The PDK used here is ASAP7 with modified .lib files: the timing, capacitance and power values were changed, while the .lef, .gds and wire RC files are unchanged. All results below are for the modified .lib, and differ from what the original PDK gives.

## src/rtl/pipe_hazard_ctrl.sv

```systemverilog
// Pipeline sequencing controller for the 5-stage MIPS core.
// Tracks the instructions in EX/MEM/WB and, from the decode-stage fields,
// produces stall/flush/bubble control, EX operand forwarding selects, a
// small informational FSM and saturating stall/flush event counters.
module pipe_hazard_ctrl #(
    parameter int CNT_W = 16
) (
    input  logic             clk,
    input  logic             rst,
    input  logic             id_valid,
    input  logic [4:0]       id_rs,
    input  logic [4:0]       id_rt,
    input  logic             id_use_rs,
    input  logic             id_use_rt,
    input  logic [4:0]       id_dst,
    input  logic             id_regwe,
    input  logic             id_load,
    input  logic             id_jump,
    input  logic             ex_br_taken,
    input  logic             mem_busy,
    output logic             pc_we,
    output logic             ifid_we,
    output logic             ifid_flush,
    output logic             idex_bubble,
    output logic [1:0]       fwd_a,
    output logic [1:0]       fwd_b,
    output logic [1:0]       state,
    output logic [CNT_W-1:0] stall_cnt,
    output logic [CNT_W-1:0] flush_cnt
);

    typedef struct packed {
        logic       valid;
        logic [4:0] dst;
        logic       regwe;
        logic       load;
        logic [4:0] rs;
        logic [4:0] rt;
        logic       use_rs;
        logic       use_rt;
    } slot_t;

    typedef enum logic [1:0] {
        ST_RUN     = 2'b00,
        ST_LDSTALL = 2'b01,
        ST_FREEZE  = 2'b10
    } state_t;

    localparam logic [1:0] FWD_RF  = 2'b00;
    localparam logic [1:0] FWD_MEM = 2'b10;
    localparam logic [1:0] FWD_WB  = 2'b01;

    // A slot produces a value a consumer needs: real writer, not $0, same register.
    function automatic logic slot_hit(slot_t s, logic used, logic [4:0] src);
        return s.valid && s.regwe && (s.dst != 5'd0) && used && (src == s.dst);
    endfunction

    // MEM wins over WB because it holds the younger result; a load in MEM has
    // no data yet, so it can never be the forwarding source.
    function automatic logic [1:0] fwd_sel(slot_t mem_s, slot_t wb_s, logic used, logic [4:0] src);
        if (slot_hit(mem_s, used, src) && !mem_s.load) return FWD_MEM;
        else if (slot_hit(wb_s, used, src))            return FWD_WB;
        else                                           return FWD_RF;
    endfunction

    slot_t  ex_q, mem_q, wb_q;
    slot_t  id_slot;
    state_t state_q;
    logic   load_use;
    logic   advance;

    assign load_use = ex_q.load && (slot_hit(ex_q, id_use_rs, id_rs) ||
                                    slot_hit(ex_q, id_use_rt, id_rt));
    assign advance  = !mem_busy;
    assign state    = state_q;

    // Priority decode of the pipeline enables for the instruction now in ID.
    always_comb begin
        // NOTE: every output gets a default first so no path can infer a latch.
        pc_we       = 1'b1;
        ifid_we     = 1'b1;
        ifid_flush  = 1'b0;
        idex_bubble = 1'b0;
        if (rst) begin
            pc_we       = 1'b0;
            ifid_we     = 1'b0;
            ifid_flush  = 1'b1;
            idex_bubble = 1'b1;
        end else if (mem_busy) begin
            pc_we   = 1'b0;
            ifid_we = 1'b0;
        end else if (ex_br_taken) begin
            ifid_we     = 1'b0;
            ifid_flush  = 1'b1;
            idex_bubble = 1'b1;
        end else if (load_use) begin
            pc_we       = 1'b0;
            ifid_we     = 1'b0;
            idex_bubble = 1'b1;
        end else if (id_jump) begin
            ifid_we    = 1'b0;
            ifid_flush = 1'b1;
        end
    end

    // EX operand selects from the EX slot sources against MEM and WB writers.
    always_comb begin
        fwd_a = FWD_RF;
        fwd_b = FWD_RF;
        if (!rst && ex_q.valid) begin
            fwd_a = fwd_sel(mem_q, wb_q, ex_q.use_rs, ex_q.rs);
            fwd_b = fwd_sel(mem_q, wb_q, ex_q.use_rt, ex_q.rt);
        end
    end

    // Decode fields packed as the next EX slot; a bubble makes it invalid.
    always_comb begin
        id_slot = '{valid:  id_valid && !idex_bubble,
                    dst:    id_dst,
                    regwe:  id_regwe,
                    load:   id_load,
                    rs:     id_rs,
                    rt:     id_rt,
                    use_rs: id_use_rs,
                    use_rt: id_use_rt};
    end

    // Shadow slots shift EX->MEM->WB unless the memory freezes the pipe.
    always_ff @(posedge clk) begin
        // NOTE: sequential state uses non-blocking assignments so the shift
        // reads every slot's old value in the same edge.
        if (rst) begin
            // NOTE: whole slots are cleared, not just valid, so the hidden
            // fields never carry stale X/old data into debug views.
            ex_q  <= '0;
            mem_q <= '0;
            wb_q  <= '0;
        end else if (advance) begin
            wb_q  <= mem_q;
            mem_q <= ex_q;
            ex_q  <= id_slot;
        end
    end

    // Informational state: RUN, one-cycle LDSTALL, FREEZE while memory busy.
    always_ff @(posedge clk) begin
        if (rst) begin
            state_q <= ST_RUN;
        end else if (mem_busy) begin
            state_q <= ST_FREEZE;
        end else begin
            case (state_q)
                ST_RUN:     state_q <= (load_use && !ex_br_taken) ? ST_LDSTALL : ST_RUN;
                ST_LDSTALL: state_q <= ST_RUN;
                ST_FREEZE:  state_q <= ST_RUN;
                default:    state_q <= ST_RUN;
            endcase
        end
    end

    // Saturating event counters; frozen cycles count nothing.
    always_ff @(posedge clk) begin
        if (rst) begin
            stall_cnt <= '0;
            flush_cnt <= '0;
        end else if (advance) begin
            if (ex_br_taken || (!load_use && id_jump)) begin
                if (flush_cnt != '1) flush_cnt <= flush_cnt + 1'b1;
            end else if (load_use) begin
                if (stall_cnt != '1) stall_cnt <= stall_cnt + 1'b1;
            end
        end
    end

    // Fields kept in the slots for visibility but not needed by the logic.
    logic unused_slot_bits;
    assign unused_slot_bits = ^{mem_q.rs, mem_q.rt, mem_q.use_rs, mem_q.use_rt,
                                wb_q.load, wb_q.rs, wb_q.rt, wb_q.use_rs, wb_q.use_rt};

    // The bubble moves the load to MEM, so a stall right after a stall means
    // the slot bookkeeping is broken.
    a_no_double_stall: assert property (@(posedge clk) disable iff (rst)
        !(state_q == ST_LDSTALL && !mem_busy && !ex_br_taken && load_use));

endmodule

```

## config.mk

```make
export PLATFORM = asap7
export DESIGN_NAME = pipe_hazard_ctrl
export DESIGN_NICKNAME = d
export VERILOG_FILES = /design/src/rtl/pipe_hazard_ctrl.sv
export SDC_FILE = /design/constraint.sdc
export NUM_CORES = 1
export LEC_CHECK = 0
export BUFFER_PORTS_ARGS = -buffer_cell BUFx3_ASAP7_75t_R
export CORE_ASPECT_RATIO = 0.8
export CORE_MARGIN = 1.5
export CORE_UTILIZATION = 55
export CORNER = TC
export CTS_BUF_LIST = BUFx4_ASAP7_75t_R
export CTS_CLUSTER_DIAMETER = 40
export DETAILED_ROUTE_END_ITERATION = 7
export PLACE_DENSITY = 0.79
export SLEW_MARGIN = 15
export SYNTH_ARGS = -nofsm -noshare
export SYNTH_HDL_FRONTEND = slang
export SYNTH_SLANG_ARGS = --single-unit
export TC_NLDM_LIB_FILES = /design/modified/asap7sc7p5t_AO_RVT_TT_nldm_211120.lib /design/modified/asap7sc7p5t_INVBUF_RVT_TT_nldm_220122.lib /design/modified/asap7sc7p5t_OA_RVT_TT_nldm_211120.lib /design/modified/asap7sc7p5t_SIMPLE_RVT_TT_nldm_211120.lib /design/modified/asap7sc7p5t_SEQ_RVT_TT_nldm_220123.lib
export TNS_END_PERCENT = 10
```

## constraint.sdc

```tcl
# times in ps, capacitances in fF
create_clock -name clk -period 840 [get_ports clk]
set_clock_uncertainty 5 [all_clocks]
set_input_delay 84 -clock clk [delete_from_list [all_inputs] [get_ports clk]]
set_output_delay 84 -clock clk [all_outputs]
set_load 2 [all_outputs]
```

## asap7_excerpts/config.mk

```make
# Excerpt of asap7/config.mk
# A value set with ?= is a default, which the design's own settings replace.
export DONT_USE_CELLS          = *x1p*_ASAP7* *xp*_ASAP7*
export DONT_USE_CELLS          += SDF* ICG*
export PLACE_DENSITY ?= 0.60
export MIN_ROUTING_LAYER       ?= M2
export MIN_CLK_ROUTING_LAYER   ?= M4
export MAX_ROUTING_LAYER       ?= M7
```

## asap7_excerpts/tech.lef

```lef
# Excerpt of asap7/lef/asap7_tech_1x_201209.lef
LAYER M2
  TYPE ROUTING ;
  DIRECTION HORIZONTAL ;
  WIDTH 0.018 ;
  PITCH 0.045 0.036 ;
END M2
LAYER M3
  TYPE ROUTING ;
  DIRECTION VERTICAL ;
  PITCH 0.036 ;
  WIDTH 0.018 ;
END M3
LAYER M4
  TYPE ROUTING ;
  DIRECTION HORIZONTAL ;
  PITCH 0.048 ;
  WIDTH 0.024 ;
END M4
LAYER M5
  TYPE ROUTING ;
  DIRECTION VERTICAL ;
  PITCH 0.048 ;
  WIDTH 0.024 ;
END M5
LAYER M6
  TYPE ROUTING ;
  DIRECTION HORIZONTAL ;
  PITCH 0.064 ;
  WIDTH 0.032 ;
END M6
LAYER M7
  TYPE ROUTING ;
  DIRECTION VERTICAL ;
  PITCH 0.064 ;
  WIDTH 0.032 ;
  TYPE ROUTING ;
  DIRECTION VERTICAL ;
END M7
# Excerpt of asap7/lef/asap7sc7p5t_28_R_1x_220121a.lef
SITE asap7sc7p5t
  CLASS CORE ;
  SIZE 0.054 BY 0.270 ;
END asap7sc7p5t
```

## asap7_excerpts/setRC.tcl

```tcl
# Excerpt of asap7/setRC.tcl
# kohm/um and fF/um, for estimates until the routed wires are extracted.
set_layer_rc -layer M2 -resistance 4.62311E-02 -capacitance 1.84542E-01
set_layer_rc -layer M3 -resistance 3.63251E-02 -capacitance 1.53955E-01
set_layer_rc -layer M4 -resistance 2.03083E-02 -capacitance 1.89434E-01
set_layer_rc -layer M5 -resistance 1.93005E-02 -capacitance 1.71593E-01
set_layer_rc -layer M6 -resistance 1.18619E-02 -capacitance 1.76146E-01
set_layer_rc -layer M7 -resistance 1.25311E-02 -capacitance 1.47030E-01
set_wire_rc -signal -resistance 3.23151E-02 -capacitance 1.73323E-01
set_wire_rc -clock -resistance 5.13971E-02 -capacitance 1.44549E-01
```

## asap7_excerpts/modified/cells.lib

```liberty
/* Modified .lib (not the original ASAP7 values) */
/* An excerpt, not the whole library; the values are the modified ones that the flow read. It holds,
   for a selection of cell families, the type with the most instances after synthesis of run 1. It
   also covers part of the worst setup path after synthesis of run 1. Some of that path's arcs have
   their delay table, with only the index points near the path's slews and loads. Of an arc's
   conditions, only those that set its delay on the path are kept. The other tables are samples, cut
   to their first index points. All files have the units and conditions of the first. Everything
   else is left out. */
/* /design/modified/asap7sc7p5t_AO_RVT_TT_nldm_211120.lib (modified) */
library (asap7sc7p5t_AO_RVT_TT_nldm_211120) {
  delay_model : table_lookup;
  capacitive_load_unit (1,ff);
  leakage_power_unit : "1pW";
  time_unit : "1ps";
  voltage_unit : "1V";
  input_threshold_pct_fall : 50;
  input_threshold_pct_rise : 50;
  nom_voltage : 0.7;
  output_threshold_pct_fall : 50;
  output_threshold_pct_rise : 50;
  slew_lower_threshold_pct_fall : 10;
  slew_lower_threshold_pct_rise : 10;
  slew_upper_threshold_pct_fall : 90;
  slew_upper_threshold_pct_rise : 90;
  lu_table_template (delay_template_7x7_x1) {
    variable_1 : input_net_transition;
    variable_2 : total_output_net_capacitance;
  }
  cell (AO21x1_ASAP7_75t_R) {
    area : 0.08748;
    leakage_power () {
      value : 118.906;
    }
    pin (Y) {
      direction : output;
      function : "(A1 * A2) + (B)";
    }
    pin (A1) {
      direction : input;
      capacitance : 0.472621;
      rise_capacitance : 0.472621;
      fall_capacitance : 0.465357;
    }
    pin (A2) {
      direction : input;
      capacitance : 0.484517;
      rise_capacitance : 0.484517;
      fall_capacitance : 0.484168;
    }
    pin (B) {
      direction : input;
      capacitance : 0.485126;
      rise_capacitance : 0.479833;
      fall_capacitance : 0.485126;
    }
  }
  cell (AO32x1_ASAP7_75t_R) {
    area : 0.11664;
    pin (Y) {
      direction : output;
      function : "(A1 * A2 * A3) + (B1 * B2)";
      timing () {
        related_pin : "B1";
        timing_sense : positive_unate;
        timing_type : combinational;
        when : "(A1 * A2 * !A3 * B2)";
        cell_rise (delay_template_7x7_x1) {
          index_1 ("10, 20, 40");
          index_2 ("0.72, 1.44, 2.88, 5.76");
          values ( \
            "31.9607, 37.1448, 45.8801, 61.5459", \
            "36.0156, 41.155, 49.9127, 65.5883", \
            "43.3307, 48.5723, 57.3756, 73.1011" \
          );
        }
      }
    }
    pin (A1) {
      direction : input;
      capacitance : 0.427039;
      rise_capacitance : 0.423734;
      fall_capacitance : 0.427039;
    }
    pin (A2) {
      direction : input;
      capacitance : 0.354341;
      rise_capacitance : 0.354341;
      fall_capacitance : 0.351205;
    }
    pin (A3) {
      direction : input;
      capacitance : 0.395528;
      rise_capacitance : 0.395528;
      fall_capacitance : 0.391893;
    }
    pin (B1) {
      direction : input;
      capacitance : 0.376593;
      rise_capacitance : 0.376593;
      fall_capacitance : 0.376581;
    }
    pin (B2) {
      direction : input;
      capacitance : 0.340963;
      rise_capacitance : 0.340963;
      fall_capacitance : 0.336153;
    }
  }
  cell (AOI211x1_ASAP7_75t_R) {
    area : 0.17496;
    pin (Y) {
      direction : output;
      function : "(!A1 * !B * !C) + (!A2 * !B * !C)";
      timing () {
        related_pin : "A2";
        timing_sense : negative_unate;
        timing_type : combinational;
        cell_fall (delay_template_7x7_x1) {
          index_1 ("5, 10, 20, 40");
          index_2 ("1.44, 2.88, 5.76");
          values ( \
            "24.9581, 35.9205, 57.5395", \
            "27.0249, 37.9451, 59.5991", \
            "31.0925, 42.1464, 63.6221", \
            "39.7521, 50.8313, 72.5893" \
          );
        }
      }
    }
    pin (A1) {
      direction : input;
      capacitance : 0.698149;
      rise_capacitance : 0.691357;
      fall_capacitance : 0.698149;
    }
    pin (A2) {
      direction : input;
      capacitance : 0.769299;
      rise_capacitance : 0.755883;
      fall_capacitance : 0.769299;
    }
    pin (B) {
      direction : input;
      capacitance : 0.748571;
      rise_capacitance : 0.736919;
      fall_capacitance : 0.748571;
    }
    pin (C) {
      direction : input;
      capacitance : 0.819561;
      rise_capacitance : 0.819561;
      fall_capacitance : 0.818983;
    }
  }
}
/* /design/modified/asap7sc7p5t_INVBUF_RVT_TT_nldm_220122.lib (modified) */
library (asap7sc7p5t_INVBUF_RVT_TT_nldm_211120) {
  lu_table_template (delay_template_7x7_x1) {
    variable_1 : input_net_transition;
    variable_2 : total_output_net_capacitance;
  }
  cell (BUFx2_ASAP7_75t_R) {
    area : 0.0729;
    leakage_power () {
      value : 87.3126;
    }
    pin (Y) {
      direction : output;
      function : "A";
      timing () {
        related_pin : "A";
        timing_sense : positive_unate;
        timing_type : combinational;
        cell_rise (delay_template_7x7_x1) {
          index_1 ("5, 10");
          index_2 ("1.44, 2.88");
          values ( \
            "15.4252, 18.4452", \
            "17.0444, 20.001" \
          );
        }
      }
    }
    pin (A) {
      direction : input;
      capacitance : 0.475508;
      rise_capacitance : 0.475508;
      fall_capacitance : 0.475465;
    }
  }
  cell (INVx1_ASAP7_75t_R) {
    area : 0.04374;
    leakage_power () {
      value : 29.1605;
    }
    pin (Y) {
      direction : output;
      function : "!A";
      timing () {
        related_pin : "A";
        timing_sense : negative_unate;
        timing_type : combinational;
        cell_rise (delay_template_7x7_x1) {
          index_1 ("5, 10, 20");
          index_2 ("0.72, 1.44");
          values ( \
            "8.49579, 12.1047", \
            "10.7002, 14.2876", \
            "14.2596, 18.7804" \
          );
        }
      }
    }
    pin (A) {
      direction : input;
      capacitance : 0.60133;
      rise_capacitance : 0.60133;
      fall_capacitance : 0.601058;
    }
  }
}
/* /design/modified/asap7sc7p5t_OA_RVT_TT_nldm_211120.lib (modified) */
library (asap7sc7p5t_OA_RVT_TT_nldm_211120) {
  lu_table_template (delay_template_7x7_x1) {
    variable_1 : input_net_transition;
    variable_2 : total_output_net_capacitance;
  }
  power_lut_template (power_template_7x7_x1) {
    variable_1 : input_transition_time;
    variable_2 : total_output_net_capacitance;
  }
  cell (OA211x2_ASAP7_75t_R) {
    area : 0.11664;
    leakage_power () {
      value : 118.834;
    }
    pin (Y) {
      direction : output;
      function : "(A1 * B * C) + (A2 * B * C)";
      timing () {
        related_pin : "A1";
        timing_sense : positive_unate;
        timing_type : combinational;
        cell_rise (delay_template_7x7_x1) {
          index_1 ("5, 10");
          index_2 ("1.44, 2.88");
          values ( \
            "28.3936, 32.9123", \
            "29.9144, 34.4388" \
          );
        }
      }
      internal_power () {
        related_pin : "C";
        when : "(!A1 * A2 * B)";
        rise_power (power_template_7x7_x1) {
          index_1 ("5, 10, 20");
          index_2 ("1.44, 2.88");
          values ( \
            "0.138663, 0.143217", \
            "0.13721, 0.141868", \
            "0.136176, 0.140476" \
          );
        }
      }
    }
    pin (A1) {
      direction : input;
      capacitance : 0.556425;
      rise_capacitance : 0.55076;
      fall_capacitance : 0.556425;
    }
    pin (A2) {
      direction : input;
      capacitance : 0.589275;
      rise_capacitance : 0.588982;
      fall_capacitance : 0.589275;
    }
    pin (B) {
      direction : input;
      capacitance : 0.448946;
      rise_capacitance : 0.448946;
      fall_capacitance : 0.441806;
    }
    pin (C) {
      direction : input;
      capacitance : 0.461078;
      rise_capacitance : 0.461078;
      fall_capacitance : 0.451276;
    }
  }
}
/* /design/modified/asap7sc7p5t_SIMPLE_RVT_TT_nldm_211120.lib (modified) */
library (asap7sc7p5t_SIMPLE_RVT_TT_nldm_211120) {
  lu_table_template (delay_template_7x7_x1) {
    variable_1 : input_net_transition;
    variable_2 : total_output_net_capacitance;
  }
  power_lut_template (power_template_7x7_x1) {
    variable_1 : input_transition_time;
    variable_2 : total_output_net_capacitance;
  }
  cell (AND2x2_ASAP7_75t_R) {
    area : 0.08748;
    leakage_power () {
      value : 100.357;
    }
    pin (Y) {
      direction : output;
      function : "(A * B)";
      timing () {
        related_pin : "B";
        timing_sense : positive_unate;
        timing_type : combinational;
        cell_rise (delay_template_7x7_x1) {
          index_1 ("10, 20, 40");
          index_2 ("1.44, 2.88");
          values ( \
            "22.5149, 26.3727", \
            "25.7764, 29.6057", \
            "31.2286, 35.1515" \
          );
        }
      }
    }
    pin (A) {
      direction : input;
      capacitance : 0.449493;
      rise_capacitance : 0.449493;
      fall_capacitance : 0.437196;
    }
    pin (B) {
      direction : input;
      capacitance : 0.489479;
      rise_capacitance : 0.489203;
      fall_capacitance : 0.489479;
    }
  }
  cell (NAND2x1_ASAP7_75t_R) {
    area : 0.08748;
    leakage_power () {
      value : 71.1637;
    }
    pin (Y) {
      direction : output;
      function : "(!A) + (!B)";
      timing () {
        related_pin : "A";
        timing_sense : negative_unate;
        timing_type : combinational;
        cell_rise (delay_template_7x7_x1) {
          index_1 ("5, 10, 20");
          index_2 ("0.72, 1.44");
          values ( \
            "10.1696, 13.0745", \
            "11.8506, 14.8509", \
            "15.4357, 18.3794" \
          );
        }
      }
    }
    pin (A) {
      direction : input;
      capacitance : 0.841656;
      rise_capacitance : 0.841656;
      fall_capacitance : 0.810875;
    }
    pin (B) {
      direction : input;
      capacitance : 0.841781;
      rise_capacitance : 0.840517;
      fall_capacitance : 0.841781;
    }
  }
  cell (NOR2x1_ASAP7_75t_R) {
    area : 0.08748;
    leakage_power () {
      value : 70.574;
    }
    pin (Y) {
      direction : output;
      function : "(!A * !B)";
      timing () {
        related_pin : "A";
        timing_sense : negative_unate;
        timing_type : combinational;
        cell_rise (delay_template_7x7_x1) {
          index_1 ("5, 10, 20");
          index_2 ("0.72, 1.44");
          values ( \
            "12.4398, 16.2004", \
            "14.4552, 18.2454", \
            "17.655, 21.8725" \
          );
        }
      }
    }
    pin (A) {
      direction : input;
      capacitance : 1.1015;
      rise_capacitance : 1.06012;
      fall_capacitance : 1.1015;
    }
    pin (B) {
      direction : input;
      capacitance : 1.1189;
      rise_capacitance : 1.1189;
      fall_capacitance : 1.11618;
    }
  }
  cell (OR4x1_ASAP7_75t_R) {
    area : 0.10206;
    leakage_power () {
      value : 54.1844;
    }
    pin (Y) {
      direction : output;
      function : "(A) + (B) + (C) + (D)";
      timing () {
        related_pin : "A";
        timing_sense : positive_unate;
        timing_type : combinational;
        cell_rise (delay_template_7x7_x1) {
          index_1 ("5, 10");
          index_2 ("0.72, 1.44, 2.88");
          values ( \
            "11.742, 14.4091, 19.4751", \
            "13.2165, 15.8711, 20.9418" \
          );
        }
      }
    }
    pin (A) {
      direction : input;
      capacitance : 0.667716;
      rise_capacitance : 0.667716;
      fall_capacitance : 0.663598;
    }
    pin (B) {
      direction : input;
      capacitance : 0.618078;
      rise_capacitance : 0.606003;
      fall_capacitance : 0.618078;
    }
    pin (C) {
      direction : input;
      capacitance : 0.61351;
      rise_capacitance : 0.601472;
      fall_capacitance : 0.61351;
    }
    pin (D) {
      direction : input;
      capacitance : 0.6353;
      rise_capacitance : 0.621367;
      fall_capacitance : 0.6353;
    }
  }
  cell (XOR2x2_ASAP7_75t_R) {
    area : 0.16038;
    leakage_power () {
      value : 201.008;
    }
    pin (Y) {
      direction : output;
      function : "(A * !B) + (!A * B)";
      timing () {
        related_pin : "B";
        timing_sense : negative_unate;
        timing_type : combinational;
        when : "A";
        cell_rise (delay_template_7x7_x1) {
          index_1 ("40, 80");
          index_2 ("1.44, 2.88, 5.76");
          values ( \
            "67.1682, 73.1063, 83.124", \
            "80.0825, 85.916, 95.9261" \
          );
        }
      }
      internal_power () {
        related_pin : "B";
        when : "!A";
        rise_power (power_template_7x7_x1) {
          index_1 ("5, 10, 20");
          index_2 ("1.44, 2.88, 5.76");
          values ( \
            "0.146564, 0.151147, 0.157007", \
            "0.144489, 0.149326, 0.155267", \
            "0.142426, 0.146733, 0.150183" \
          );
        }
      }
    }
    pin (A) {
      direction : input;
      capacitance : 0.709044;
      rise_capacitance : 0.646143;
      fall_capacitance : 0.709044;
    }
    pin (B) {
      direction : input;
      capacitance : 0.748464;
      rise_capacitance : 0.748464;
      fall_capacitance : 0.742539;
    }
  }
}
/* /design/modified/asap7sc7p5t_SEQ_RVT_TT_nldm_220123.lib (modified) */
library (asap7sc7p5t_SEQ_RVT_TT_nldm_220123) {
  lu_table_template (delay_template_7x7) {
    variable_1 : input_net_transition;
    variable_2 : total_output_net_capacitance;
  }
  power_lut_template (passive_power_template_7x1) {
    variable_1 : input_transition_time;
  }
  cell (DFFHQNx1_ASAP7_75t_R) {
    area : 0.2916;
    leakage_power () {
      value : 195.276;
    }
    pin (QN) {
      direction : output;
      function : "IQN";
      timing () {
        related_pin : "CLK";
        timing_sense : non_unate;
        timing_type : rising_edge;
        cell_fall (delay_template_7x7) {
          index_1 ("5, 10");
          index_2 ("2.88, 5.76");
          values ( \
            "79.5756, 96.3511", \
            "81.9222, 98.6982" \
          );
        }
      }
    }
    pin (CLK) {
      direction : input;
      capacitance : 0.370294;
      rise_capacitance : 0.370084;
      fall_capacitance : 0.370294;
      internal_power () {
        when : "(!D * !QN)";
        fall_power (passive_power_template_7x1) {
          index_1 ("5, 10, 20");
          values ( \
            "0.556622, 0.553293, 0.547571" \
          );
        }
      }
    }
    pin (D) {
      direction : input;
      capacitance : 0.435881;
      rise_capacitance : 0.435881;
      fall_capacitance : 0.433451;
    }
    ff (IQN,IQNN) {
      clocked_on : "CLK";
      next_state : "!D";
    }
  }
}
```

The following results are with the modified .lib, not the original.
; ---- Yosys cells after proc, flatten, opt, wreduce, memory -nomap -nowiden
; Index checks and enable logic that the tools add are counted.
[word_totals]
regBits = 69
in_bits = 25
wordCells = 98
output_inout_bits = 42
[op_classes]
addsub = 2
n_reduce_logical = 39
bitwise_logic = 3
n_eq_ne = 8
n_mux = 27
[ops]
columns = op, count
row1 = "16-bit by 1-bit adder with 16-bit output, second input constant", 2
row2 = "16-bit inequality test, second input constant", 2
row3 = 5-bit equality test, 6
row4 = 1-bit logical AND, 25
row5 = 1-bit 2-to-1 mux, 22
row6 = 5-bit nonzero test, 3
row7 = 2-bit 2-to-1 mux, 5
row8 = 1-bit zero test, 5
row9 = 4-bit AND reduction, 1
row10 = 1-bit inverter, 3
row11 = 3-bit AND reduction, 1
row12 = 3-bit OR reduction, 1
row13 = 2-bit zero test, 1
row14 = 1-bit logical OR, 2

; ---- Longest topological paths before layout
; Gate-level depths: netlist of run 1.
[depth]
ltp_word = 12
ltp_mapped = 8
ltp_nobuf = 7

; ---- Least setup slack after synthesis of run 1
; Ideal clock, no wire load.
[synth_timing]
path_kind = register to register
startpoint = reg ex_q[14] in the netlist's numbering
endpoint = reg flush_cnt[0]
setup_ps = 23.2
slack_ps = 407.5
t_required_ps = 811.8
stages_incl_launch_ff = 8
arrival_time_ps = 404.3
path_buffers = 0
synth_period_minus_slack_ps = 432.5
path_cell_list = DFFHQNx1 XOR2x2 AND4x1 AO32x1 AO21x2 AOI211x1 XNOR2x2 AND2x2
[synth_between]
elab_chain_len = 10
elab_cells_between_ends = 14
classes_between = 2 x eq/ne / 12 x reduce/logical
[synth_lines]
columns = element, line_no
row1 = "start, declared", 66  ; slot_t ex_q, mem_q, wb_q;
row2 = "start signal, assigned", 141  ; ex_q <= id_slot;
row3 = 5-bit nonzero test, 55  ; return s.valid && s.regwe && (s.dst != 5'd0) && used && (src == s.dst);
row4 = 1-bit logical AND (3 in series), 55
row5 = 1-bit logical OR (*), 72  ; assign load_use = ex_q.load && (slot_hit(ex_q, id_use_rs, id_rs) ||
row6 = 1-bit logical AND (*), 72
row7 = 1-bit zero test (*), 167  ; if (ex_br_taken || (!load_use && id_jump)) begin
row8 = 1-bit logical AND (*), 167
row9 = 1-bit logical OR (*), 167
row10 = 3-bit AND reduction (no line) (*), n/a
row11 = "end signal, assigned", 168  ; if (flush_cnt != '1) flush_cnt <= flush_cnt + 1'b1;
row12 = "end, declared", 29  ; output logic [CNT_W-1:0] flush_cnt
; Every way passes the cells marked *; elsewhere a longest branch is shown, timed or not.
; A chain may end at the register's enable or synchronous reset.

; ---- Worst setup path in the final report of run 1
[layout_timing]
startpoint = reg ex_q[14] in the netlist's numbering
endpoint = out ifid_flush
[layout_between]
elab_chain_len = 10
elab_cells_between_ends = 14
classes_between = 2 x eq/ne / 4 x mux / 8 x reduce/logical
[layout_lines]
columns = element, line_no
row1 = 5-bit nonzero test, 55
row2 = 1-bit logical AND (3 in series), 55
row3 = 1-bit logical OR (*), 72
row4 = 1-bit logical AND (*), 72
row5 = 1-bit 2-to-1 mux (*), 96  ; end else if (load_use) begin
row6 = 1-bit 2-to-1 mux (*), 92  ; end else if (ex_br_taken) begin
row7 = 1-bit 2-to-1 mux (*), 89  ; end else if (mem_busy) begin
row8 = 1-bit 2-to-1 mux (*), 84  ; if (rst) begin
row9 = "end, declared", 23  ; output logic ifid_flush,
; Marked as above.

; ---- Cells and area after synthesis of run 1, for the excerpt's cell types
[synth_cell_usage]
columns = cell, count, total_area_um2
row1 = DFFHQNx1, 69, 20.120
row2 = INVx1, 60, 2.624
row3 = OA211x2, 40, 4.666
row4 = NAND2x1, 34, 2.974
row5 = XOR2x2, 20, 3.208
row6 = OR4x1, 18, 1.837
row7 = BUFx2, 18, 1.312
row8 = AO21x1, 13, 1.137
row9 = NOR2x1, 13, 1.137
row10 = AND2x2, 12, 1.050
row11 = AOI211x1, 4, 0.700
row12 = AO32x1, 1, 0.117
row13 = other types (17), 87, 10.352
row14 = all cells, 389, 51.234

; ---- Cell delays on the worst setup path before layout of run 1
; Ideal clock, no wire load.
[synth_path_start]
path_kind = register to register
launch_clk_at_ps = 0.0
[synth_path_arcs]
columns = cell, pins, edge_in_out, input_slew_ps, load_fF, cell_delay_ps
row1 = DFFHQNx1, CLK to QN, rise to fall, 0.0, 3.63, 81.6
row2 = XOR2x2, B to Y, fall to rise, 53.6, 0.53, 67.8
row3 = AND4x1, D to Y, rise to rise, 14.9, 0.38, 31.3
row4 = AO32x1, B1 to Y, rise to rise, 12.5, 1.89, 40.9
row5 = AO21x2, A1 to Y, rise to rise, 30.8, 1.96, 35.4
row6 = AOI211x1, A2 to Y, rise to fall, 19.0, 4.95, 57.2
row7 = XNOR2x2, B to Y, fall to rise, 95.6, 0.49, 67.9
row8 = AND2x2, B to Y, rise to rise, 17.1, 0.44, 22.1
[synth_capture]
arrival_time_ps = 404.3
t_required_ps = 811.8
slack_ps = 407.5

The following results are with the modified .lib, not the original.
==> results of run 1 <==
## worst register-to-register path, stage by stage (launching register included)
cell and delay (ps):
DFFHQNx1_ASAP7_75t_R 93, XOR2x2_ASAP7_75t_R 72, AND4x1_ASAP7_75t_R 33, AO32x1_ASAP7_75t_R 45, AND5x1_ASAP7_75t_R 84, AND3x1_ASAP7_75t_R 46, XNOR2x2_ASAP7_75t_R 59, AND2x2_ASAP7_75t_R 22
## placed cells by master (no fill, tap or decap), drive strengths merged
master,Yosys,layout
INV,60,66
AND4,7,7
DFFHQN,69,69
AOI21,2,2
OR3,9,9
BUF,20,78
OA21,6,6
AO211,1,1
OR4,18,18
XOR2,20,20
AO21,14,14
AND3,13,13
AOI211,4,4
AND5,9,9
NOR2,13,13
OA211,40,40
OR5,2,2
NAND3,1,1
AO31,1,1
NOR3,3,3
NAND2,34,34
AND2,12,12
OR2,6,6
AO32,1,1
OAI21,5,5
XNOR2,19,19
## kinds of logic after synthesis
logic type / after synthesis
and+or+nand+nor: 127
buffers and inverters: 80
AOI/OAI and AO/OA: 74
DFF: 69
xor gates and xnor gates: 39
## registers in the layout, indices dropped and copies added (netlist names)
name / flops
state: 2
flush_cnt: 16
ex_q: 20
stall_cnt: 16
wb_q: 7
mem_q: 8
## power breakdown
part / internal [mW] / leakage, nW / switching (mW)
combinational: 0.0135 / 26.7 / 0.0110
clock: 0.0169 / 0.935 / 0.0300
sequential: 0.0980 / 13.1 / 0.00418
## metrics by stage
stage	std cells	hold slack (ps)	worst slack [ps]	cell area, um2
after floorplan	389	69.91	407.5	51.23
after global placement	498	74.77	307.6	57.43
after detailed placement	498	75.02	299.7	57.43
after CTS	513	50.07	303.2	58.77
after global routing	515	47.96	317.8	59.01
final	515	51.51	333.8	59.01
## per-layer routing
layer,GRT usage (%),up-vias
M7,0,-
M6,0,0
M2,17.30,1897
M3,13.72,184
M1,-,1440
M5,2.803,0
M4,2.859,53
## cell type report
type                       instances  area [um2]  area share (%)
sequential                        69       20.12           34.10
clock buffer                       9      0.9185           1.557
tap                               62       1.808           3.064
clock inverter                     6      0.4228          0.7166
timing repair buffer              69       6.094           10.33
multi-input combinational        240       27.00           45.76
inverter                          60       2.639           4.472
## path summary, 6_finish.rpt
path	from	endpoint	slack [ps]	cells after the start
worst min register to register	state[1]$_SDFF_PP0_	state[0]$_SDFF_PP0_	76	1
worst max register to register	ex_q[14]$_SDFFE_PP0N_	stall_cnt[10]$_SDFFE_PP0P_	374	7
worst min-delay path	id_dst[0]	ex_q[14]$_SDFFE_PP0N_	52	2
worst max-delay path	ex_q[14]$_SDFFE_PP0N_	ifid_flush	334	7
==> results.md, run 1 <==
- The mean area per synthesized cell is 0.1317 um2.
- For this block, wires on M2 add up to 405 um.
- Buffers inserted during clock tree synthesis total 9.
- The most common cell in the synthesized netlist is DFFHQNx1_ASAP7_75t_R.
- Once the floorplan was initialized, standard cells occupied 56.96% of the core.
- The first global-routing pass estimated 1587 um of wire.
- Routed signal wires occupy layers up through M5.
- The synthesized netlist devotes 16.82% of its cell area to compound gates.
- Pin placement for this block handled 67 I/O pins.
- Max-cap violations in this run came to 0.
- The overall die height is 11.63 um.
- The critical path arrival is 417 ps.
- Setup repair after global routing left no endpoint under its margin.
- Summing the areas of all xor and xnor instances in the mapped netlist gives 12.21% of the synthesized area.
- The maximum clock rate is 1976 MHz.
- After global routing the overflow that remains totals 0.
- STA classifies the critical path startpoint as a register.
- No sink is reached through more buffers than the 2 on the longest clock path.
- Summing the areas of all fa, ha and maj instances in the mapped netlist gives 0% of the synthesized area.
- The number of hold buffers added after cts is 0.
- The share of flip-flops with an asynchronous set or reset after synthesis is 0%.
- The synthesis-stage register bit count is 69.
- The setup TNS is 0 ps.
- Ranked by total cell area, the synthesized netlist is headed by DFFHQNx1_ASAP7_75t_R (39%), OA211x2_ASAP7_75t_R (9.1%), XOR2x2_ASAP7_75t_R (6.3%), XNOR2x2_ASAP7_75t_R (5.9%), NAND2x1_ASAP7_75t_R (5.8%).
- In this run the tool buffered the top-level ports with 66 buffer cells.
- In this run the number of H-tree levels came out at 3.
- The count of synthesis-stage warnings from yosys is 1.
- The number of buffers and inverters on the critical path is 1.
- For the pin with the worst max-slew slack, the measured transition is 235.9 ps.
- The share of post-route cells with drive strength above 1 is 42.60%.
- For this block, the initial DRC count from the detailed router was 97.
- The layout overhead on the synthesized area is 15.17%.
- The die covers 160.4 um2.
- Of all cell types, the one taking the most synthesized area is DFFHQNx1_ASAP7_75t_R.
- The count of final max-slew check failures is 0.
- The CTS tree is built.
- Detailed placement finished with a half-perimeter wire length of 728.3 um.
- Sorting the synthesized cells by how often they occur yields DFFHQNx1_ASAP7_75t_R (69), INVx1_ASAP7_75t_R (60), OA211x2_ASAP7_75t_R (40).
- The clock-pin slew reported for the worst setup and hold paths after clock tree synthesis is 19 ps.
- The number of DRC violations after detailed routing is 0.
- The detail route stage leaves a number of antenna-violating nets equal to 0.
- The M3 wirelength from detailed routing is 453 um.
- In this run, post-CTS repair resized a total of 0 instances.
- The worst setup path is of the reg -> out kind.
- The number of nets handed over by synthesis was 414.
- The flow ran to the end, and the final reports show no timing, DRC or antenna violations.
- The critical path goes through XOR2x2 > AND4x1 > AO32x1 > AO21x2 > AO21x1 > NAND2x1 > BUFx3.
- The sequential area share after synthesis is 39.27%.
- In the detailed route, the total length drawn on M4 is 70 um.
- The final wirelength is 973 um.
- The number of hold violations in the final report is 0.
- The count of inserted antenna diode cells is 0.
- The core outline area is 89.94 um2.
- At the end of the flow, the number of nets in the layout was 474.
- The tree built by TritonCTS fans out to 69 sinks.
- In the routed layout, each cell is associated on average with a via count of 6.940.
- The filler cell count in the final layout is 448.
- Across the VDD grid, the largest voltage drop is 1306 uV.
- The power per unit of standard cell area is 2944 nW/um2.
- The number of setup violations in the final report is 0.
- At the end of the flow the core is filled with cells to 65.60%.
- Counting I/O delays and the setup requirement, the final critical path takes 506.2 ps.
- Dividing the detail-routed wire length by the instance count gives 1.889 um.
- The largest family of logic cells by synthesized area is simple AND/OR/NAND/NOR gates.
- The cell leakage power is 40.66 nW.
- The root buffer cell chosen for the clock tree is BUFx4_ASAP7_75t_R.
- The first-pass detailed-route iteration total is 3.
- Grouping stages by cell kind, the critical path spends the most delay in compound AO/OA/AOI/OAI gates.
- The required time of the critical path is 751 ps.
- The number of different library cells in the post-synthesis netlist is 29.
- The global-route usage over all layers is 7.491%.
- The number of instances in the synthesized netlist is 389.
- For this run, the slowest stage of the critical path takes 93 ps.
- The largest driver fanout on the critical path is 5.
- Headroom to the max-slew limit came out at 26.27%.
- The die extent in x is 13.79 um.
- The synthesized-area fraction occupied by and/or/nand/nor cells is 23.68%.
- The final clock period utilization by the worst path is 60.26%.
- For this design, the slowest cell found on the critical path is DFFHQNx1_ASAP7_75t_R.
- The most used flip-flop cell after synthesis is DFFHQNx1_ASAP7_75t_R.
- The final total power is 173.7 uW.
- After synthesis, the largest area contributor takes up 39.27% of total cell area.
- The via count of the first global-routing pass is 3279.
- The type of the most critical hold path is in -> reg.
- The routed via count is 3574.
- After synthesis the cells add up to 51.23 um2.
- Entering global routing, the biggest net connects 64 pins.
- The initialized floorplan defines 31 standard-cell rows.
- At the end of routability-driven placement, the weighted congestion stood at 0.5386.
- The kind of end point of the critical path is a primary output.
- The later pin in the worst-skew pair is clocked with a latency of 54 ps.
- The post-CTS setup buffer count is 0.
Note: power is estimated with default switching activity, not from simulation.
==> inputs of run 2 (changes only) <==
ABC_AREA = 1   (was unset)
PLACE_DENSITY = 0.78   (was 0.79)
clock period = 530 ps   (was 840 ps; I/O delays follow)
The following results are with the modified .lib, not the original.
==> run 2 against run 1 <==
Net effect: combinational power grew 24%; clock power grew 70%; design area grew 15%; cell count grew 19%; flip-flop and latch count is the same; critical endpoint is now idex_bubble.
==> results.md, run 2 <==
- The wire length the detailed router placed on M2 is 484 um.
- The effective utilization at floorplan is 56.52%.
- The final layout contains routed wiring with a total length of 1097 um.
- The wire length on M4 is 96 um.
- The number of hold violations in the final report is 0.
- The filler-free cell count of the finished design is 612.
- The remaining global-route overflow is 0.
- The most common library cell in the layout ignoring fill and taps is NAND2x1_ASAP7_75t_R.
- For this run, the slowest stage of the critical path takes 103 ps.
- The clock period minus final worst setup slack is 415.7 ps.
- The placed standard-cell area is 66.57 um2.
- In the global route stage, M4 resource usage came out at 3.020%.
- The worst setup slack after placement is 132.9 ps.
- The worst register-to-register path ends at flush_cnt[11]$_SDFFE_PP0P_.
- The synthesized design contains 69 register bits.
- The number of DRC violations after detailed routing is 0.
- The setup TNS is 0 ps.
- The post-synth net total is 506.
- The dominant register cell in the synthesized netlist is DFFHQNx1_ASAP7_75t_R.
- The source-to-sink clock delay at the later pin of the worst-skew pair is 55 ps.
- The antenna violation net count after detailed routing is 0.
- The area taken by flip-flops and latches is 20.12 um2.
- The critical path arrival is 358 ps.
- The maximum clock rate is 2406 MHz.
- The required time of the critical path is 472 ps.
- The most area-hungry cell type in the Yosys netlist is DFFHQNx1_ASAP7_75t_R.
- The number of placed instances with taps included is 596.
- The internal power consumption is 194.4 uW.
- The congestion estimate from routability-driven global placement came to 0.5288.
- The largest registers in the layout are ex_q (20), flush_cnt (16), stall_cnt (16).
- The number of flip-flops under the largest register name is 20.
- The count of buffers added on input and output ports is 66.
- In this run the critical register-to-register path is launched from ex_q[15]$_SDFFE_PP0N_.
- In this run switching power makes up 27.41% of total power.
- The number of different library cells in the post-synthesis netlist is 33.
- Setup repair after global routing left no endpoint under its margin.
- The area of combinational cells with multiple inputs is 34.55 um2.
- Before antenna repair, the detailed router went through 3 iterations.
- After synthesis, the share of flip-flops with an asynchronous set or reset is 0%.
- At the pin with the least slew margin, the transition time is 117.5 ps.
- The sum of net half-perimeters after detailed placement is 854.3 um.
- The via count of the first global-routing pass is 3823.
- The total die area is 182.4 um2.
- At the end of the flow the core is filled with cells to 63.53%.
- Ranked by instance count, the synthesized netlist is headed by NAND2x1_ASAP7_75t_R (93), INVx1_ASAP7_75t_R (73), DFFHQNx1_ASAP7_75t_R (69).
- The CTS tree is built.
- In this run the worst hold path is classified as in -> reg.
- 0 antenna diodes ended up in the layout.
- The count of synthesis-stage warnings from yosys is 1.
- The internal reg-to-reg setup slack is 124 ps.
- Row generation in the floorplan step produced 34 rows.
- The tree is rooted in a BUFx4_ASAP7_75t_R.
- The library cells used most frequently in the layout, excluding fill and tap cells, are NAND2x1_ASAP7_75t_R (93), INVx1_ASAP7_75t_R (73), DFFHQNx1_ASAP7_75t_R (69), BUFx3_ASAP7_75t_R (69), AO22x1_ASAP7_75t_R (34).
- For this design the static power due to leakage is 47.42 nW.
- The power spent charging and discharging nets is 73.43 uW.
- The start point of the critical path is ex_q[15]$_SDFFE_PP0N_.
- The global-route layer with the greatest usage is M2.
- Following the worst setup path forward leads to its endpoint at idex_bubble.
- Synthesis handed over a netlist of 481 instances.
- The number of setup violations in the final report is 0.
- After clock tree synthesis, the flow added hold-fix buffers numbering 0.
- The maximum ir drop on the vdd rail is 1248 uV.
- The count of final max-slew check failures came to 0.
- On the critical path, the stage with the largest delay is an instance of DFFHQNx1_ASAP7_75t_R.
- Setup slack on the critical path of the routed design comes to 114.3 ps.
- Summing all non-filler instances in the final layout gives an area of 68.03 um2.
- The H-tree was split into 3 levels.
- Per report_power, the clock group accounts for 29.8% of the total.
- After the first detailed-routing iteration, the DRC count stood at 102.
- In this run the biggest area consumer among cell types represents 33.25% of the synthesized area.
- Global routing consumed, on the M2 layer, 18.46% of the routing resources.
- In the routed layout, each cell is associated on average with a via count of 6.637.
- The M3 wirelength from detailed routing is 473 um.
- The mean area per synthesized cell is 0.1258 um2.
- The share of post-route cells with drive strength above 1 is 27.21%.
- The final clock period utilization by the worst path is 78.43%.
- The global-route usage over all layers is 7.601%.
- The reported max-cap violation count is 0.
- The worst register-to-register path has a depth of 11.
- The kind of start point of the critical path is a register.
- The first global-routing pass estimated 1794 um of wire.
- The filler cells instantiated in the layout total 590.
- Counting flops per register, the top entry is ex_q.
- Per report_power, the sequential group accounts for 58.8% of the total.
- The relative contribution of combinational cells to total power is 11.4%.
- The clock-pin slew reported for the worst setup and hold paths after clock tree synthesis is 20 ps.
- The flow ran to the end, and the final reports show no timing, DRC or antenna violations.
- STA classifies the critical path endpoint as a primary output.
- Measured along the y axis, the die boundary spans 12.38 um.
- Among the stages of the critical path, the cell type that occurs most often is AND2x2_ASAP7_75t_R.
- The critical setup path kind is reg -> out.
- The worst relative slew slack is 63.29%.
- The layout overhead on the synthesized area is 12.41%.
- Dividing the detail-routed wire length by the instance count gives 1.792 um.
- The maximum clock insertion buffer count is 2.
- Of all nets on the critical path, the largest fanout is 6.
- The routed via count is 4062.
- The fraction of M3 tracks used by global routing is 13.65%.
- The total clock buffers created by CTS is 9.
- Ranked by total cell area, the synthesized netlist is headed by DFFHQNx1_ASAP7_75t_R (33%), NAND2x1_ASAP7_75t_R (13%), AO22x1_ASAP7_75t_R (7.4%), XOR2x2_ASAP7_75t_R (6.6%), AOI21x1_ASAP7_75t_R (6.4%).
- The total number of clock tree sinks is 69.
- The largest net degree at the start of global routing is 36.
- The final layout net count is 564.
- Gates resized during post-CTS repair numbered 0.
- The sequential area share after synthesis is 33.25%.
- The synthesized cell area is 60.52 um2.
- The signal on the critical path passes through OAI21x1 > NOR2x1 > NAND3x1 > NAND2x2 > AND2x2 > OR3x1 > AND2x2 > BUFx3.
- The power per unit of standard cell area is 3938 nW/um2.
- The die extent in x is 14.73 um.
- The boundary pin count is 67.
- The post-CTS setup buffer count is 0.
- By instance count, the leading cell after synthesis is NAND2x1_ASAP7_75t_R.
- The core outline area is 107.1 um2.
[run 2: cell type report]
type / count / area share [%]
Timing Repair Buffer: 69 / 8.873
Multi-Input combinational cell: 306 / 50.79
Tap cell: 68 / 2.915
Inverter: 84 / 5.701
Clock inverter: 7 / 0.7930
Clock buffer: 9 / 1.350
Sequential cell: 69 / 29.58
[run 2: logic make-up after synthesis]
kind of cell / Yosys count / share of synthesized area, %
AOI/OAI and AO/OA: 83 / 16.91
xor gates and xnor gates: 33 / 8.745
buffers and inverters: 106 / 9.660
DFF: 69 / 33.25
and+or+nand+nor: 190 / 31.44
[run 2: worst max-delay path, delay by kind of cell, from the launching register on]
family          cells  cell delay (ps)
buf+inv             1               18
simple gates        6              150
compound gates      1               31
flops               1              102
[run 2: how the worst min path moves through the flow]
stage,from,end,cells past startpoint
finish,id_valid,ex_q[19]$_SDFFE_PP0N_,3
global route,id_valid,ex_q[19]$_SDFFE_PP0N_,3
CTS,id_valid,ex_q[19]$_SDFFE_PP0N_,3
detailed placement,state[0]$_SDFF_PP0_,state[0]$_SDFF_PP0_,1
global placement,id_valid,ex_q[19]$_SDFFE_PP0N_,3
floorplan,id_valid,ex_q[19]$_SDFFE_PP0N_,2
[run 2: routing by layer]
metal,vias up,part of all wire (%)
M7,-,0
M6,0,0
M5,0,3.9
M4,41,8.8
M3,205,43
M2,2146,44
M1,1670,-
[run 2: power by group through the flow]
stage | Sequential, mW | Clock, mW | Combinational [mW]
after floorplan | 0.162 | 0 | 0.0244
after global placement | 0.163 | 0 | 0.0304
after detailed placement | 0.163 | 0 | 0.0307
after CTS | 0.158 | 0.0810 | 0.0308
after global routing | 0.158 | 0.0859 | 0.0323
final | 0.158 | 0.0797 | 0.0306
[run 2: through the flow]
step / total power [mW] / hold slack (ps)
after floorplan: 0.1865 / 53.58
after global placement: 0.1936 / 70.74
after detailed placement: 0.1940 / 69.21
after CTS: 0.2693 / 8.629
after global routing: 0.2758 / 6.770
final: 0.2679 / 9.976
==> inputs of run 3 (changes only) <==
ABC_AREA = 0   (was 1)
CORE_UTILIZATION = 53   (was 55)
PLACE_DENSITY = 0.8   (was 0.78)
clock period = 360 ps   (was 530 ps; I/O delays follow)
The following results are with the modified .lib, not the original.
==> run 3 against run 2 <==
Net effect: highest routed layer unchanged; critical endpoint is now ifid_flush; critical path type unchanged; global-route usage increased by 0.31 points; routed wire length decreased by 3.4%; worst setup slack lost 170 ps; die area decreased by 9.5%; the run now ends with negative setup slack unresolved.
==> results.md, run 3 (synthesis gave the netlist of run 1 again) <==
- The run finished, with violations left.
- The final reports fail on negative setup slack.
- The final total power is 414.3 uW.
- STA classifies the critical path endpoint as a primary output.
- Across the run, the number of max-cap violations was 0.
- Across every metal layer, demand over resource in global routing totals 7.907%.
- The relative contribution of combinational cells to total power is 15.9%.
- In the routed design, unresolved DRC markers number 0.
- The largest single stage delay on the critical path is 82 ps.
- The net count of the finished layout is 534.
- The share of post-route cells with drive strength above 1 is 50.58%.
- The floorplan step set the die height to 11.79 um.
- Dividing the detail-routed wire length by the instance count gives 1.834 um.
- Setup repair after global routing could not meet its margin everywhere.
- The largest registers in the layout are ex_q (20), flush_cnt (16), stall_cnt (16).
- In the finished design, the share of the clock period the worst path needs comes to 116.1%.
- Measured along the x axis, the die boundary spans 13.99 um.
- The total of buffers placed on input and output ports is 66.
- The core region is 94.71 um2.
- The number of hold violations in the final report is 0.
- The worst path in the final design needs a cycle of 417.9 ps, including I/O delays and setup.
- The worst hold margin is 3.463 ps.
- The power per unit of standard cell area is 6381 nW/um2.
- The final wirelength is 1060 um.
- Once the floorplan was initialized, standard cells occupied 54.09% of the core.
- The fraction of M3 tracks used by global routing is 16.71%.
- Global routing consumed, on the M4 layer, 2.314% of the routing resources.
- The maximum clock insertion buffer count is 2.
- Summed over all nets, the switching power comes to 109.7 uW.
- In this run, the clock network consumes 27.1% of the power.
- The critical path arrival is 377 ps.
- The count of final max-slew check failures is 0.
- For the worst setup path, the data required time is 319 ps.
- After global routing the overflow that remains totals 0.
- For the worst-skew pair, the clock arrives at the later sink with an insertion delay of 54 ps.
- The die covers 165.0 um2.
- In the layout the commonest cells are BUFx3_ASAP7_75t_R (123), DFFHQNx1_ASAP7_75t_R (69), INVx1_ASAP7_75t_R (59), OA211x2_ASAP7_75t_R (40), NAND2x1_ASAP7_75t_R (32).
- The worst-case IR drop observed on VDD is 2807 uV.
- The layout overhead on the synthesized area is 26.72%.
- 67 I/O pins were placed.
- In this run, flip-flops and latches consume 57.0% of the power.
- The worst hold path depth is 2.
- Leaving out fill and tap cells, the most frequent cell in the layout is BUFx3_ASAP7_75t_R.
- The worst relative slew slack is 72.43%.
- The M2 layer usage reported by global route is 17.03%.
- Measured in cells, the most critical reg-to-reg path has a length of 9.
- The number of placement rows is 32.
- The critical path is of the reg -> out type.
- For this design the static power due to leakage is 47.87 nW.
- The via count of the first global-routing pass was 3652.
- The routed via count is 3889.
- The worst path setup slack after routing is -57.88 ps.
- Walking the worst path, the cells encountered are XOR2x2 > AND4x1 > AO32x1 > AO21x2 > BUFx3 > AO21x2 > NAND2x1 > BUFx3.
- Entering global routing, the biggest net connects 63 pins.
- TritonCTS built the clock tree.
- Clock-pin slew was measured on the worst setup and hold paths at 18 ps.
- The number of violations reported at the end of detailed-routing iteration 0 is 79.
- The repair_antennas step left the layout with diodes totalling 0.
- At the pin with the least slew margin, the transition time is 88.22 ps.
- The total number of clock tree sinks is 69.
- The detail route stage leaves a number of antenna-violating nets equal to 0.
- The total clock buffers created by CTS is 9.
- Timing would allow up to 2393 MHz.
- The largest driver fanout on the critical path is 3.
- The path class of the tightest hold or removal check is in -> reg.
- Net switching is 26.47% of the power.
- Dividing the detail-routed via count by the number of cells gives 6.728.
- In this run the most used layer during global routing was M2.
- The first detailed-routing pass ran for 4 iterations.
- The tree is rooted in a BUFx4_ASAP7_75t_R.
- The first-pass GRT wire length is 1710 um.
- On the critical path, the stage with the largest delay is an instance of DFFHQNx1_ASAP7_75t_R.
- The number of flip-flops under the largest register name is 20.
- The number of H-tree branching levels is 3.
- The worst setup path is launched from a register.
- The sum of net half-perimeters after detailed placement is 806.4 um.
- Setup violations remaining at the end of the flow were counted as 38.
- Routability-driven placement finished with a final weighted congestion of 0.5156.
- Cell internal power was estimated by the tool at 304.6 uW.
- The largest register by flop count is ex_q.
-- run 3: power groups by stage --
stage	registers, mW	logic, mW	clock network, mW
floorplan	0.244	0.0460	0
global placement	0.244	0.0634	0
detailed placement	0.244	0.0641	0
CTS	0.236	0.0653	0.113
global route	0.236	0.0690	0.120
finish	0.236	0.0659	0.112
-- run 3: critical path, delay by kind of cell, from the launching register on --
kind            cells  cell delay, ps
flops               1              82
simple gates        2              43
xor+xnor            1              66
compound gates      3              97
buf+inv             2              34
-- run 3: area by class of cell --
type | instances | area (um2)
clock buffers | 9 | 0.9185
clock inverters | 7 | 0.4666
flip-flops and latches | 69 | 20.12
fillers | 467 | 29.79
multi-input cells | 240 | 27.32
well taps | 64 | 1.866
inverters | 60 | 2.668
repair buffers | 129 | 11.56
-- run 3: routing by layer --
layer  up-vias  wire length (um)
M1        1561                 -
M2        2043               389
M3         231               539
M5           0                40
M6           0                 0
M4          54                91
M7           -                 0
-- run 3: path summary, 6_finish.rpt --
| path | endpoint | slack [ps] | from |
|---|---|---|---|
| max | ifid_flush | -58 | ex_q[18]$_SDFFE_PP0N_ |
| min | ex_q[13]$_SDFFE_PP0N_ | 3 | id_regwe |
| max reg2reg | stall_cnt[13]$_SDFFE_PP0P_ | -52 | ex_q[18]$_SDFFE_PP0N_ |
| min reg2reg | state[0]$_SDFF_PP0_ | 72 | state[1]$_SDFF_PP0_ |
-- run 3: per-stage QoR --
| stage | instances | setup WS [ps] | cell area [um2] | utilization, % | TNS [ps] |
|---|---|---|---|---|---|
| 2_1_floorplan | 389 | -68.31 | 51.23 | - | -1303 |
| 3_3_place_gp | 555 | -41.63 | 62.53 | 66.03 | -931.2 |
| 3_5_place_dp | 555 | -51.73 | 62.53 | 66.03 | -1176 |
| 4_1_cts | 575 | -60.76 | 64.56 | 68.16 | -1336 |
| 5_1_grt | 578 | -68.79 | 64.92 | 68.55 | -1633 |
| 6_report | 578 | -57.88 | 64.92 | 68.55 | -1323 |
-- run 3: timing repair --
| item | in CTS | in global routing |
|---|---|---|
| hold buffers | 0 | 1 |
| pin swaps | 27 | 17 |
| endpoints found under the setup margin | 39 | 39 |
| setup buffers | 4 | 2 |
| resized for setup | 7 | 2 |
| endpoints found under the hold margin | 0 | 1 |
